**src/rtl/prism_in_cond_if.sv**
```systemverilog
// Peripheral register bus shared with the PRISM controller: 6-bit address,
// 32-bit write data qualified by data_write_n, combinational read data.
interface prism_in_cond_if;
    logic [5:0]  address;
    logic [31:0] data_in;
    logic [1:0]  data_write_n;
    logic [31:0] data_out;

    modport master (
        output address,
        output data_in,
        output data_write_n,
        input  data_out
    );

    modport slave (
        input  address,
        input  data_in,
        input  data_write_n,
        output data_out
    );
endinterface

```
**src/rtl/prism_in_cond.sv**
```systemverilog
// Input conditioning ahead of the PRISM in_data inputs: per-bit debounce with
// programmable persistence, polarity inversion, and sticky edge flags that
// drive a maskable interrupt. Configured over the PRISM register bus.
module prism_in_cond #(
    parameter int WIDTH = 7,
    parameter int CNT_W = 8
) (
    input  logic             clk,
    input  logic             rst,
    input  logic [WIDTH-1:0] pin_in_i,
    prism_in_cond_if.slave   bus,
    output logic [WIDTH-1:0] cond_out_o,
    output logic             edge_irq_o
);

    localparam logic [5:0] ADDR_CFG   = 6'h30;
    localparam logic [5:0] ADDR_FLAGS = 6'h34;
    localparam logic [5:0] ADDR_IRQEN = 6'h38;

    // Configuration and status registers
    logic [CNT_W-1:0] flt_len_q,   flt_len_d;
    logic [WIDTH-1:0] inv_mask_q,  inv_mask_d;
    logic [WIDTH-1:0] flt_en_q,    flt_en_d;
    logic [WIDTH-1:0] rise_flag_q, rise_flag_d;
    logic [WIDTH-1:0] fall_flag_q, fall_flag_d;
    logic [WIDTH-1:0] rise_en_q,   rise_en_d;
    logic [WIDTH-1:0] fall_en_q,   fall_en_d;

    // Per-bit debounce and edge-detect state
    logic [WIDTH-1:0] stable_q, stable_d;
    logic [WIDTH-1:0] prev_q;
    logic [CNT_W-1:0] cnt_q [WIDTH];
    logic [CNT_W-1:0] cnt_d [WIDTH];

    logic             wr_en;
    logic             wr_cfg;
    logic             wr_flags;
    logic             wr_irqen;
    logic [WIDTH-1:0] rise_det;
    logic [WIDTH-1:0] fall_det;
    logic [WIDTH-1:0] flag_clr_rise;
    logic [WIDTH-1:0] flag_clr_fall;
    logic             unused_bus_bits;

    // Only a full 32-bit write (data_write_n == 2'b10) touches the registers.
    assign wr_en    = (bus.data_write_n == 2'b10);
    assign wr_cfg   = wr_en && (bus.address == ADDR_CFG);
    assign wr_flags = wr_en && (bus.address == ADDR_FLAGS);
    assign wr_irqen = wr_en && (bus.address == ADDR_IRQEN);

    assign cond_out_o = stable_q ^ inv_mask_q;
    assign rise_det   =  cond_out_o & ~prev_q;
    assign fall_det   = ~cond_out_o &  prev_q;

    assign flag_clr_rise = wr_flags ? bus.data_in[0 +: WIDTH] : '0;
    assign flag_clr_fall = wr_flags ? bus.data_in[8 +: WIDTH] : '0;

    assign edge_irq_o = |((rise_flag_q & rise_en_q) | (fall_flag_q & fall_en_q));

    // Reserved write-data bits have no home; fold them into a sink.
    assign unused_bus_bits = &{1'b0, bus.data_in};

    // Debounce next state: stable follows pin_in after N consecutive mismatches.
    // NOTE: every always_comb output gets a default first so no path leaves it unassigned (no latch).
    always_comb begin
        for (int i = 0; i < WIDTH; i++) begin
            stable_d[i] = stable_q[i];
            cnt_d[i]    = '0;
            if (pin_in_i[i] != stable_q[i]) begin
                // The >= compare lets a shrinking N take effect on the next
                // mismatch instead of letting cnt run past the new limit.
                if (!flt_en_q[i] || (flt_len_q == '0) ||
                    (cnt_q[i] >= flt_len_q - CNT_W'(1))) begin
                    stable_d[i] = pin_in_i[i];
                    cnt_d[i]    = '0;
                end else begin
                    cnt_d[i] = cnt_q[i] + CNT_W'(1);
                end
            end
        end
    end

    // Register-file next state; a detected edge overrides a same-cycle W1C clear.
    always_comb begin
        flt_len_d   = flt_len_q;
        inv_mask_d  = inv_mask_q;
        flt_en_d    = flt_en_q;
        rise_en_d   = rise_en_q;
        fall_en_d   = fall_en_q;
        if (wr_cfg) begin
            flt_len_d  = bus.data_in[CNT_W-1:0];
            inv_mask_d = bus.data_in[8  +: WIDTH];
            flt_en_d   = bus.data_in[16 +: WIDTH];
        end
        if (wr_irqen) begin
            rise_en_d = bus.data_in[0 +: WIDTH];
            fall_en_d = bus.data_in[8 +: WIDTH];
        end
        rise_flag_d = (rise_flag_q & ~flag_clr_rise) | rise_det;
        fall_flag_d = (fall_flag_q & ~flag_clr_fall) | fall_det;
    end

    // Combinational read mux; unmapped addresses and reserved bits read 0.
    always_comb begin
        bus.data_out = '0;
        case (bus.address)
            ADDR_CFG: begin
                bus.data_out[CNT_W-1:0]   = flt_len_q;
                bus.data_out[8  +: WIDTH] = inv_mask_q;
                bus.data_out[16 +: WIDTH] = flt_en_q;
            end
            ADDR_FLAGS: begin
                bus.data_out[0 +: WIDTH] = rise_flag_q;
                bus.data_out[8 +: WIDTH] = fall_flag_q;
            end
            ADDR_IRQEN: begin
                bus.data_out[0 +: WIDTH] = rise_en_q;
                bus.data_out[8 +: WIDTH] = fall_en_q;
            end
            default: bus.data_out = '0;
        endcase
    end

    // State update with synchronous reset taking priority over bus writes.
    // NOTE: sequential state uses <= so every register samples pre-edge values.
    always_ff @(posedge clk) begin
        if (rst) begin
            flt_len_q   <= '0;
            inv_mask_q  <= '0;
            flt_en_q    <= '0;
            rise_flag_q <= '0;
            fall_flag_q <= '0;
            rise_en_q   <= '0;
            fall_en_q   <= '0;
            stable_q    <= '0;
            prev_q      <= '0;
            // NOTE: the counter array is small and must restart cleanly, so it is reset like any register.
            for (int i = 0; i < WIDTH; i++) begin
                cnt_q[i] <= '0;
            end
        end else begin
            flt_len_q   <= flt_len_d;
            inv_mask_q  <= inv_mask_d;
            flt_en_q    <= flt_en_d;
            rise_flag_q <= rise_flag_d;
            fall_flag_q <= fall_flag_d;
            rise_en_q   <= rise_en_d;
            fall_en_q   <= fall_en_d;
            stable_q    <= stable_d;
            prev_q      <= cond_out_o;
            for (int i = 0; i < WIDTH; i++) begin
                cnt_q[i] <= cnt_d[i];
            end
        end
    end

endmodule

```
**src/flat_wrapper.sv**
```systemverilog
// flat-port wrapper written by rule: the top's interface ports become plain ports
module prism_in_cond_flat 
#(
    parameter int WIDTH = 7,
    parameter int CNT_W = 8
)
  (clk, rst, pin_in_i, cond_out_o, edge_irq_o, bus_address, bus_data_in, bus_data_write_n, bus_data_out);
  prism_in_cond_if bus_i ();
  input  logic clk;
  input  logic rst;
  input  logic [WIDTH-1:0] pin_in_i;
  output logic [WIDTH-1:0] cond_out_o;
  output logic edge_irq_o;
  input wire logic [$bits(bus_i.address)-1:0] bus_address;
  input wire logic [$bits(bus_i.data_in)-1:0] bus_data_in;
  input wire logic [$bits(bus_i.data_write_n)-1:0] bus_data_write_n;
  output wire logic [$bits(bus_i.data_out)-1:0] bus_data_out;
  assign bus_i.address = bus_address;
  assign bus_i.data_in = bus_data_in;
  assign bus_i.data_write_n = bus_data_write_n;
  assign bus_data_out = bus_i.data_out;
  prism_in_cond #(.WIDTH(WIDTH), .CNT_W(CNT_W)) u_core (.clk(clk), .rst(rst), .pin_in_i(pin_in_i), .bus(bus_i), .cond_out_o(cond_out_o), .edge_irq_o(edge_irq_o));
endmodule
```
**config.mk**
```make
export PLATFORM = asap7
export DESIGN_NAME = prism_in_cond_flat
export DESIGN_NICKNAME = d
export VERILOG_FILES = /design/src/rtl/prism_in_cond_if.sv /design/src/rtl/prism_in_cond.sv /design/src/flat_wrapper.sv
export SDC_FILE = /design/constraint.sdc
export NUM_CORES = 1
export LEC_CHECK = 0
export BUFFER_PORTS_ARGS = -buffer_cell BUFx2_ASAP7_75t_R
export CAP_MARGIN = 20
export CORE_UTILIZATION = 25
export CORNER = TC
export CTS_CLUSTER_SIZE = 25
export DETAILED_ROUTE_END_ITERATION = 10
export GPL_TIMING_DRIVEN = 0
export HOLD_SLACK_MARGIN = 15.0
export SLEW_MARGIN = 20
export SYNTH_ARGS = -nofsm -noshare
export SYNTH_HDL_FRONTEND = slang
export SYNTH_SLANG_ARGS = --single-unit
```
**constraint.sdc**
```tcl
# times in ps, capacitances in fF
create_clock -name clk -period 430 [get_ports clk]
set_input_delay 86 -clock clk [delete_from_list [all_inputs] [get_ports clk]]
set_output_delay 86 -clock clk [all_outputs]
set_load 5 [all_outputs]
```
---- Yosys cells after proc, flatten, opt, wreduce, memory -nomap -nowiden ----
Memory sizes are Yosys's and may differ from the RTL's.
Cells that the tools add are included.
word-level totals
  word-level logic and storage cells ...... 126
  output and inout port bits .............. 40
  flip-flop bits (word level) ............. 64
  bits in writable memories ............... 56
  input port bits ......................... 49
  memories kept ........................... 1
memories
  memory        words  width  read ports  clocked after memory_dff  write ports  RTL line             source
  u_core.cnt_q  7      8      7           0                         7            prism_in_cond.sv:32  logic [CNT_W-1:0] cnt_q [WIDTH];
cells by class
  order comparisons ....................... 7
  eq/ne operators ......................... 11
  bitwise gates (word level) .............. 21
  muxes and demuxes ....................... 30
  add/sub/neg operators ................... 8
  reduce and logical (&&, ||, !) cells .... 33
operators with widths
  kind                                               count
  two-way mux 8 bit                                  21
  adder 8 x 1 -> 8 bit (second input constant)       7
  greater-or-equal comparator 8 bit                  7
  AND 7 bit                                          6
  case mux 7 bit (3 select lines)                    2
  NOT 7 bit                                          4
  two-way mux 7 bit                                  3
  OR 7 bit                                           3
  == test 6 bit (second input constant)              3
  logical OR 1 bit                                   14
  AND reduction 2 bit                                7
  logical NOT 8 bit                                  1
  subtractor 8 x 1 -> 8 bit (second input constant)  1
  logical NOT 1 bit                                  7
  inequality test 1 bit                              7
  OR 1 bit                                           7
  OR reduction 7 bit                                 1
  bitwise XOR 7 bit                                  1
  two-way mux 1 bit                                  4
  logical AND 1 bit                                  3
  == test 2 bit (second input constant)              1

---- Longest topological paths before layout ----
Gate-level depths: netlist of run 1.
  depth after elaboration ................. 6
  gate-level depth with buffers ........... 10
  depth with buffers taken out ............ 7

---- Worst setup path before layout of run 1 ----
No wires, ideal clock.
  path type ............................... in2out
  start point ............................. in bus_address[5]
  end point ............................... out bus_data_out[10]
  setup slack ............................. 69.6 ps
  data arrival time ....................... 274.4 ps
  stages .................................. 6
  required time ........................... 344.0 ps
  buffers on the path ..................... 2
  cell sequence ........................... INVx1 OR4x1 OR3x1 BUFx2 BUFx2 OAI22x1
on the way
  word-level cells in the longest chain between the ends .. 2
  elaborated cells between the ends (all ways) .. 4
  those cells by class .................... eq/ne: 3; mux: 1
ends and longest elaborated chain
  what                               RTL line              source
  start: declaration                 flat_wrapper.sv:14    input wire logic [$bits(bus_i.address)-1:0] bus_address;
  == test 6 bit                      prism_in_cond.sv:106  case (bus.address)
  case mux 7 bit (3 select lines) *  prism_in_cond.sv:106
  end: declaration                   flat_wrapper.sv:17    output wire logic [$bits(bus_i.data_out)-1:0] bus_data_out;
Every way passes the cells marked *; elsewhere a longest branch is shown, timed or not.

---- Final worst setup path of run 1 ----
  start point ............................. reg u_core.flt_len_q[5]
  end point ............................... out bus_data_out[5]
on the way
  word-level cells in the longest chain between the ends .. 1
ends and longest elaborated chain
  what                             RTL line              source
  start: declaration               prism_in_cond.sv:21   logic [CNT_W-1:0] flt_len_q, flt_len_d;
  start signal: assignment         prism_in_cond.sv:142  flt_len_q <= flt_len_d;
  case mux 7 bit (3 select lines)  prism_in_cond.sv:106
Every way passes these cells.

==> results of run 1 <==
[worst max-delay path, stage by stage (launching register included)]
cell,delay (ps)
DFFHQNx1,68
BUFx2,45
BUFx2,47
AO21x1,34
OAI22x1,15
BUFx2,32
[per-layer routing]
| metal | track usage | share of wire | up-vias |
|---|---|---|---|
| M1 | - | - | 2861 |
| M2 | 0.1472 | 0.44 | 4107 |
| M3 | 0.1166 | 0.46 | 312 |
| M4 | 0.01681 | 0.071 | 59 |
| M5 | 0.01714 | 0.024 | 2 |
| M6 | 0 | 0.0012 | 0 |
| M7 | 0 | 0 | - |
[how the worst min path moves through the flow]
stage / from / to / depth (start not counted)
6_report: pin_in_i[5] / u_core.stable_q[5] / 3
2_1_floorplan: u_core.prev_q[0] / u_core.rise_flag_q[0] / 2
4_1_cts: pin_in_i[5] / u_core.stable_q[5] / 3
3_5_place_dp: u_core.prev_q[4] / u_core.rise_flag_q[4] / 2
3_3_place_gp: u_core.prev_q[2] / u_core.rise_flag_q[2] / 2
5_1_grt: pin_in_i[5] / u_core.stable_q[5] / 3
[kinds of logic (layout without fill, tap and decap cells)]
kind of cell,Yosys count,after routing
buffers and inverters,88,187
and+or+nand+nor,269,269
xor gates and xnor gates,53,53
adders and majority gates,12,12
other,1,10
DFF,120,120
AOI/OAI and AO/OA,223,223
[sequential cells by signal, summed over array words and instances, names as in the netlist]
| name | count |
|---|---|
| u_core.flt_len_q | 8 |
| u_core.fall_en_q | 7 |
| u_core.flt_en_q | 7 |
| u_core.inv_mask_q | 7 |
| u_core.prev_q | 7 |
| u_core.rise_en_q | 7 |
| u_core.stable_q | 7 |
| u_core.fall_flag_q | 7 |
| u_core.rise_flag_q | 7 |
| u_core.cnt_q | 56 |
[layout make-up]
type / count / area [sq um]
clock buffer: 29 / 5.613
clock inverter: 2 / 0.1458
fill: 1785 / 284.5
sequential: 120 / 34.99
tie: 10 / 0.4374
inverter: 33 / 1.443
multi-input combinational: 557 / 60.24
timing repair buffer: 68 / 4.957
buffer: 55 / 4.709
tap: 148 / 4.316
[placed cells by master (no fill, tap or decap), types with 2 or more instances in the layout]
cell        n
OR2x2      22
TIELOx1    10
INVx1      33
OAI22x1    22
AND3x2      6
AO21x1     62
BUFx3       3
NAND2x1    63
BUFx10     23
BUFx6f      9
NOR3x1      2
AND4x1      3
AND3x1     29
AO221x1     3
DFFHQNx1  120
AOI211x1    8
AO31x2      2
OR3x1      40
AOI21x1    15
INVx3       2
MAJx2      12
AND4x2      4
BUFx4f      2
NOR2x1     28
XNOR2x1     2
OA211x2    58
AO32x1      2
BUFx2     113
OA21x2     18
AND2x2     62
OAI21x1    19
OR4x1       7
XNOR2x2    27
XOR2x2     24
AO22x1      9
[power by group]
| group | switching (mW) | leakage, nW | internal, mW | total, mW |
|---|---|---|---|---|
| clock network | 0.137 | 8.46 | 0.268 | 0.405 |
| logic | 0.0296 | 82.6 | 0.0262 | 0.0558 |
| registers | 0.00576 | 26.4 | 0.338 | 0.343 |
| total | 0.173 | 118 | 0.632 | 0.804 |
[stage by stage]
step / util / setup WS [ps] / hold WS, ps
after detailed placement: 0.2768 / 19.80 / 66.29
after CTS: 0.2912 / 16.78 / 26.84
after global placement: 0.2768 / 18.01 / 65.83
final: 0.2912 / 16.63 / 30.87
after global routing: 0.2912 / 7.578 / 24.62
after floorplan: - / 69.64 / 65.04
==> metrics, run 1 <==
FF-to-FF setup slack=48 ps; clock latency on the worst-skew pair=85 ps; Async SR Flop Fraction=0; Worst Skew=5.279 ps; Die Ht=22.14 um; clock sinks=120; clock buffer depth=2; most common cell in the netlist=DFFHQNx1; Tot GR Track Use=0.06096; post-synthesis adder-cell area fraction=0.01552; Leak=117.5 nW; crit path DAT=327 ps; via count=7341; Initial Util=0.2527; DRT Pass-1 Iters=4; M3 WL=1140 um; vias per inst=7.183; TNS Setup=0 ps; Worst R2R Path Depth=8; Hold Crit Class=input pin to flop; Clock transition at path regs=14 ps; pin count of the biggest net entering global routing=17; PortBufs=68; vias in the first global route=6590; Nets=911; synth top area cells=DFFHQNx1 (34%), OA211x2 (6.7%), NAND2x1 (5.4%); critical path class=flop to output port; HPWL after detailed placement=1830 um; unrepaired setup endpoints after global routing=false; final hold violation count=0; chip width=22.14 um; H-tree levels=4; Synth Register Bits=120; Compound-Gate Fraction of Synth Area=0.2541; Avg WL per Cell=2.407 um; largest family of logic cells by synthesized area=compound AO/OA/AOI/OAI gates; FP Rows=74; simple-gate share of the synthesized area=0.2402; GRT overflow=0; synth warn=1; Crit Reg-Reg Startpoint=u_core.flt_len_q[2]; placed cells=991; max_cap viols=0; Antenna Nets Post-Route=0; die area=490.3 sq um; Ports=89; Worst slew margin=0.6788; startpoint types=flop; synth unique cells=40; Commonest cells post-synth=DFFHQNx1 (120), NAND2x1 (63), AND2x2 (62), AO21x1 (62), OA211x2 (58); gpl congestion=0.5605; clock root buffer=BUFx4; register area share after synthesis=0.3450; initial DRC count=129; routed length on M2=1081 um; synthesized netlist cell count=766; CP endpoint=bus_data_out[5]; crit path capture type=output port; CTS buffer count=17; Inserted Diodes=0; CTS tree=done; Slew Limit Fails=0; min Tclk post-route=413.4 ps; post-route insts no fill=1022; Synth top area share=0.3450; post-synthesis xor/xnor area fraction=0.08409; CP required=344 ps; setup bufs post-CTS=0; crit path from=u_core.flt_len_q[5]; ratio of cells with drive above 1 in the final layout=0.4519; CP max FO=10; Peak VDD IR=1.948 mV; Post-CTS Hold Buffers=0; area delta synth->final=15.21%; area post-placement=111.1 sq um; mean post-synth cell area=0.1324 sq um; Power Dens Cells=6884 mW/mm^2; total chip power=804.5 uW; status=completed; DRC=0; first-pass GRT wire length=3642 um; setup violators final=0; FMAX=2419 MHz; period utilisation layout=0.9613; Tightest Pin Transition=102.8 ps; Synth Flop Type=DFFHQNx1; mapped cell area=101.4 sq um; CORE AREA=401.4 sq um; drt total wl=2460 um; M4 routed WL=175 um; Crit Reg-Reg Endpoint=u_core.cnt_q[4][3]; post_cts resized=0; Design Area, Final=116.9 sq um; cell type with the highest aggregate area in the netlist=DFFHQNx1
Power figures use the tool's default switching activity.
==> run 2: changes to the inputs <==
Settings changed: CORE_ASPECT_RATIO set to 1.4, GPL_TIMING_DRIVEN 0 to unset.
==> metrics, run 2 (same netlist as run 1, synthesis figures left out) <==
status=completed; HPWL after detailed placement=1661 um (-9.2%); chip width=19.02 um (-14%); pin count of the biggest net entering global routing=33 (+16); min Tclk post-route=405.5 ps (-7.914 ps); GR Util M3=0.1156 (-0.001017); CORE AREA=398.3 sq um (-0.76%); cell family with most CP delay=simple AND/OR/NAND/NOR gates; DRC=0 (unchanged); vias in the first global route=6368 (-3.4%); Tot GR Track Use=0.05391 (-0.007051); gr busiest metal=M3; crit path buf inv count=1 (-2); die area=491.4 sq um (+0.23%); max reg flops=56 (unchanged); TNS Setup=0 ps (unchanged); post-route insts no fill=1011 (-1.1%); crit path DAT=474 ps (+146 ps); CP required=498 ps (+154 ps); GRT overflow=0 (unchanged); Post-Place Worst Slack=32.64 ps (+12.84 ps); Worst Skew=9.764 ps (+4.485 ps); placed cells=979 (-1.2%); PortBufs=68 (unchanged); setup bufs post-CTS=0 (unchanged); Peak VDD IR=2.932 mV (+51%); vias per inst=6.826 (-5.0%); gpl congestion=0.5502 (-1.8%); DRT Pass-1 Iters=4 (unchanged); Slew Limit Fails=0 (unchanged); Power Dens Cells=7616 mW/mm^2 (+11%); CTS buffer count=17 (unchanged); critical path class=flop to flop; Inserted Diodes=0 (unchanged); Setup WS post-layout=24.54 ps (+7.914 ps); total chip power=882.6 uW (+9.7%); CP max FO=10 (unchanged); cell chain of the critical path=AND5x2 > BUFx3 > AND2x2 > XNOR2x2 > OR3x1 > AO221x2 > AO21x1 > OA211x2; clock sinks=120 (unchanged); Largest stage delay, worst path=79 ps (+11 ps); unrepaired setup endpoints after global routing=false; clock buffer depth=2 (unchanged); Biggest register=u_core.cnt_q; CTS tree=done; Top Registers=u_core.cnt_q x56, u_core.flt_len_q x8; Tightest Pin Transition=146.8 ps (+43.95 ps); FMAX=2466 MHz (+2.0%); M4 GRT Util=0.01883 (+0.002018); Nets=873 (-4.2%); clock latency on the worst-skew pair=82 ps (-3 ps); via count=6901 (-6.0%); Antenna Nets Post-Route=0 (unchanged); ratio of cells with drive above 1 in the final layout=0.4277 (-0.02423); period utilisation layout=0.9429 (-0.01840); Initial Util=0.2547 (+0.001943); Worst path slowest cell=DFFHQNx1; post_cts resized=0 (unchanged); Post-CTS Hold Buffers=0 (unchanged); crit path capture type=flop; post-layout util=0.2910 (about the same); FP Rows=87 (+18%); setup violators final=0 (unchanged); clock root buffer=BUFx8; most frequent cells in the layout=DFFHQNx1 (120), BUFx2 (70), NAND2x1 (63); fill count=1781 (-0.22%); Ports=89 (unchanged); drt total wl=2154 um (-12%); Clock transition at path regs=12 ps (-2 ps); Hold Crit Class=input pin to flop; Worst slew margin=0.5414 (-0.1374); Die Ht=25.83 um (+17%); area delta synth->final=14.26%; H-tree levels=4 (unchanged); most common cell after layout, fill and taps aside=DFFHQNx1; Avg WL per Cell=2.131 um (-11%); first-pass GRT wire length=3311 um (-9.1%); max_cap viols=0 (unchanged); initial DRC count=171 (+33%); Leak=113.9 nW (-3.1%); final hold violation count=0 (unchanged); startpoint types=flop; M2 GRT Util=0.1083 (-0.03886)
## run 2: layout make-up
cell class | instances | area (sq um) | share of cell area
clock buffers | 28 | 6.853 | 0.05913
clock inverters | 4 | 0.2916 | 0.002516
inverters | 33 | 1.443 | 0.01245
multi-input cells | 557 | 60.24 | 0.5198
flip-flops and latches | 120 | 34.99 | 0.3019
well taps | 174 | 5.074 | 0.04378
tie cells | 10 | 0.4374 | 0.003774
repair buffers | 85 | 6.561 | 0.05661
## run 2: metrics by stage
step,hold WS [ps],area (sq um)
4_1_cts,32.74,115.9
3_5_place_dp,65.69,108.8
2_1_floorplan,65.04,101.8
5_1_grt,33.61,115.9
6_report,37.33,115.9
3_3_place_gp,65.64,108.8
## run 2: power by group
group	total [mW]	internal [mW]	switching, mW
Clock	0.486	0.329	0.157
Sequential	0.345	0.339	0.00562
Combinational	0.0518	0.0241	0.0276
Total	0.883	0.693	0.190
## run 2: layer usage
layer / wire [um] / vias up
M5: 68 / 0
M4: 135 / 51
M2: 829 / 3816
M3: 1120 / 246
M7: 0 / -
M6: 0 / 0
M1: - / 2788
## run 2: path summary, 6_finish.rpt
| path | slack (ps) | cells after the start | end | start |
|---|---|---|---|---|
| setup / recovery | 25 | 8 | u_core.stable_q[4] | u_core.flt_len_q[2] |
| hold / removal | 37 | 2 | u_core.flt_en_q[3] | bus_data_in[19] |
| setup reg to reg | 25 | 8 | u_core.stable_q[4] | u_core.flt_len_q[2] |
| hold reg to reg | 61 | 2 | u_core.rise_flag_q[0] | u_core.prev_q[0] |
==> run 3: changes to the inputs <==
Settings changed: ABC_AREA set to 1.
==> metrics, run 3 <==
status=completed; Sequential Power Share=0.365 (-0.026); period utilisation layout=0.9374 (-0.005548); crit path capture type=output port; Worst path slowest cell=INVx1; critical path class=input pin to output port; switching power share of the total=0.2191 (+0.003939); max_cap viols=0 (unchanged); clock root buffer=BUFx8; via count=7107 (+3.0%); Peak VDD IR=3.201 mV (+9.2%); PortBufs=68 (unchanged); max reg flops=56 (unchanged); die area=530.2 sq um (+7.9%); Initial Util=0.2534 (-0.001283); cell type with the highest aggregate area in the netlist=DFFHQNx1; TNS Setup=0 ps (unchanged); mean post-synth cell area=0.1287 sq um (-2.8%); Antenna Nets Post-Route=0 (unchanged); final hold violation count=0 (unchanged); Post-CTS Hold Buffers=0 (unchanged); vias per inst=6.289 (-7.9%); Hold Crit Class=input pin to flop; Internal=733.7 uW (+5.9%); Tightest Pin Transition=114.7 ps (-32.02 ps); Slew Limit Fails=0 (unchanged); most common cell in the netlist=DFFHQNx1; synth unique cells=35 (-13%); FF+latch area=34.99 sq um (unchanged); most common cell after layout, fill and taps aside=DFFHQNx1; cell family with most CP delay=simple AND/OR/NAND/NOR gates; register area share after synthesis=0.3173 (-0.02764); fill count=1956 (+9.8%); WHS=31.39 ps (-5.944 ps); DRC=0 (unchanged); CTS tree=done; area delta synth->final=15.69%; initial DRC count=125 (-27%); CP required=344 ps (-154 ps); setup bufs post-CTS=0 (unchanged); Multi-input gate area=66.78 sq um (+11%); Top Registers=u_core.cnt_q x56, u_core.flt_len_q x8; Inserted Diodes=0 (unchanged); chip width=19.75 um (+3.8%); crit path buf inv count=3 (+2); Worst Skew=10.55 ps (+0.7868 ps); Largest stage delay, worst path=44 ps (-35 ps); synth top area cells=DFFHQNx1 (32%), NOR2x1 (9.4%), NAND2x1 (8.6%); GRT overflow=0 (unchanged); Comb power frac=0.056 (-0.003); CORE AREA=435.2 sq um (+9.3%); synth warn=1 (unchanged); mapped cell area=110.3 sq um (+8.7%); Async SR Flop Fraction=0 (unchanged); unrepaired setup endpoints after global routing=false; clock sinks=120 (unchanged); Die Ht=26.85 um (+3.9%); Leak=118.6 nW (+4.2%); FP Rows=91 (+4.6%); Commonest cells post-synth=DFFHQNx1 (120), NOR2x1 (119), NAND2x1 (108); synthesized netlist cell count=857 (+12%); clock group share of total power=0.579 (+0.028); min Tclk post-route=403.1 ps (-2.386 ps); gpl congestion=0.5386 (-2.1%); HPWL after detailed placement=1856 um (+12%); Ports=89 (unchanged); setup violators final=0 (unchanged); cell chain of the critical path=BUFx2 > NAND2x1 > OR3x1 > NOR2x1 > NAND2x1 > INVx1 > AO221x1 > BUFx2; Avg WL per Cell=2.092 um (-1.8%); CP max FO=12 (+2); post_cts resized=0 (unchanged); Nets=984 (+13%); ratio of cells with drive above 1 in the final layout=0.3112 (-0.1165); DRT Pass-1 Iters=4 (unchanged); clock buffer depth=2 (unchanged); Power Dens Cells=7366 mW/mm^2 (-3.3%); first-pass GRT wire length=3612 um (+9.1%); clock latency on the worst-skew pair=82 ps (about the same); Tot GR Track Use=0.05514 (+0.001231); Clock transition at path regs=13 ps (about the same); Biggest register=u_core.cnt_q; Synth Flop Type=DFFHQNx1; pin count of the biggest net entering global routing=36 (+9.1%); most frequent cells in the layout=DFFHQNx1 (120), NOR2x1 (119), NAND2x1 (108); Synth top area share=0.3173 (-0.02764); FF-to-FF setup slack=33 ps (+9 ps); Synth Register Bits=120 (unchanged); H-tree levels=4 (unchanged); crit path DAT=317 ps (-157 ps); startpoint types=input pin; CTS buffer count=17 (unchanged); drt total wl=2364 um (+9.7%); vias in the first global route=6877 (+8.0%); FMAX=2481 MHz (+0.59%); Worst slew margin=0.6415 (+0.1001); Sw Pwr=205.9 uW (+8.4%)
==> run 3: cell count changes in the layout (fill, tap and decap cells not counted), sizes merged, moves of 21 or more <==
cell,change
AND2,-38
AND3,-26
AO21,-50
AOI21,+24
INV,+79
NAND2,+54
NOR2,+101
NOR3,+33
OAI21,+25
OR2,-21
OR3,-36
XOR2,+29
==> run 3: final timing paths <==
| check | startpoint | to | depth (start not counted) |
|---|---|---|---|
| worst max-delay path | bus_address[4] | bus_data_out[8] | 8 |
| worst min-delay path | pin_in_i[6] | u_core.stable_q[6] | 3 |
| worst max register to register | u_core.flt_len_q[1] | u_core.cnt_q[2][2] | 11 |
| worst min register to register | u_core.prev_q[4] | u_core.rise_flag_q[4] | 1 |
==> run 3: metal layers <==
metal	GRT usage	up-vias	wire, um
M5	0.01275	0	34
M6	0	0	0
M2	0.1174	3912	926
M3	0.1165	260	1217
M7	0	-	0
M4	0.02027	31	186
M1	-	2904	-
==> run 3: cell families after synthesis <==
group,after synthesis,share of synthesized area
and+or+nand+nor,334,0.3087
AOI/OAI and AO/OA,174,0.1850
buffers and inverters,151,0.07669
DFF,120,0.3173
xor gates and xnor gates,75,0.1095
adders and majority gates,2,0.002380
other,1,0.0003967
==> run 3: stage by stage <==
stage | power, mW | cells | instance area [sq um] | setup slack [ps] | util
after floorplan | 0.3906 | 866 | 110.7 | 40.59 | -
after global placement | 0.4044 | 1098 | 119.6 | 27.83 | 0.2748
after detailed placement | 0.4045 | 1098 | 119.6 | 29.52 | 0.2748
after CTS | 0.9461 | 1130 | 127.6 | 27.03 | 0.2932
after global routing | 0.9604 | 1130 | 127.6 | 16.48 | 0.2932
final | 0.9397 | 1130 | 127.6 | 26.93 | 0.2932
==> run 3: final cells by class <==
class | instances | share of cell area
Clock inverter | 6 | 0.003886
Multi-Input combinational cell | 585 | 0.5234
Clock buffer | 26 | 0.05874
Tie cell | 10 | 0.003429
Inverter | 110 | 0.03863
Tap cell | 182 | 0.04160
Timing Repair Buffer | 91 | 0.05600
Sequential cell | 120 | 0.2743
==> run 3: tightest hold or removal path, cell delays in order <==
cell	delay [ps]
BUFx2	17
OAI21x1	12
NOR2x1	10
==> run 3: power by group through the flow <==
stage | sequential, mW | combinational [mW] | clock (mW)
global route | 0.343 | 0.0555 | 0.562
global placement | 0.352 | 0.0529 | 0
finish | 0.343 | 0.0528 | 0.544
floorplan | 0.351 | 0.0398 | 0
CTS | 0.343 | 0.0533 | 0.550
detailed placement | 0.352 | 0.0530 | 0
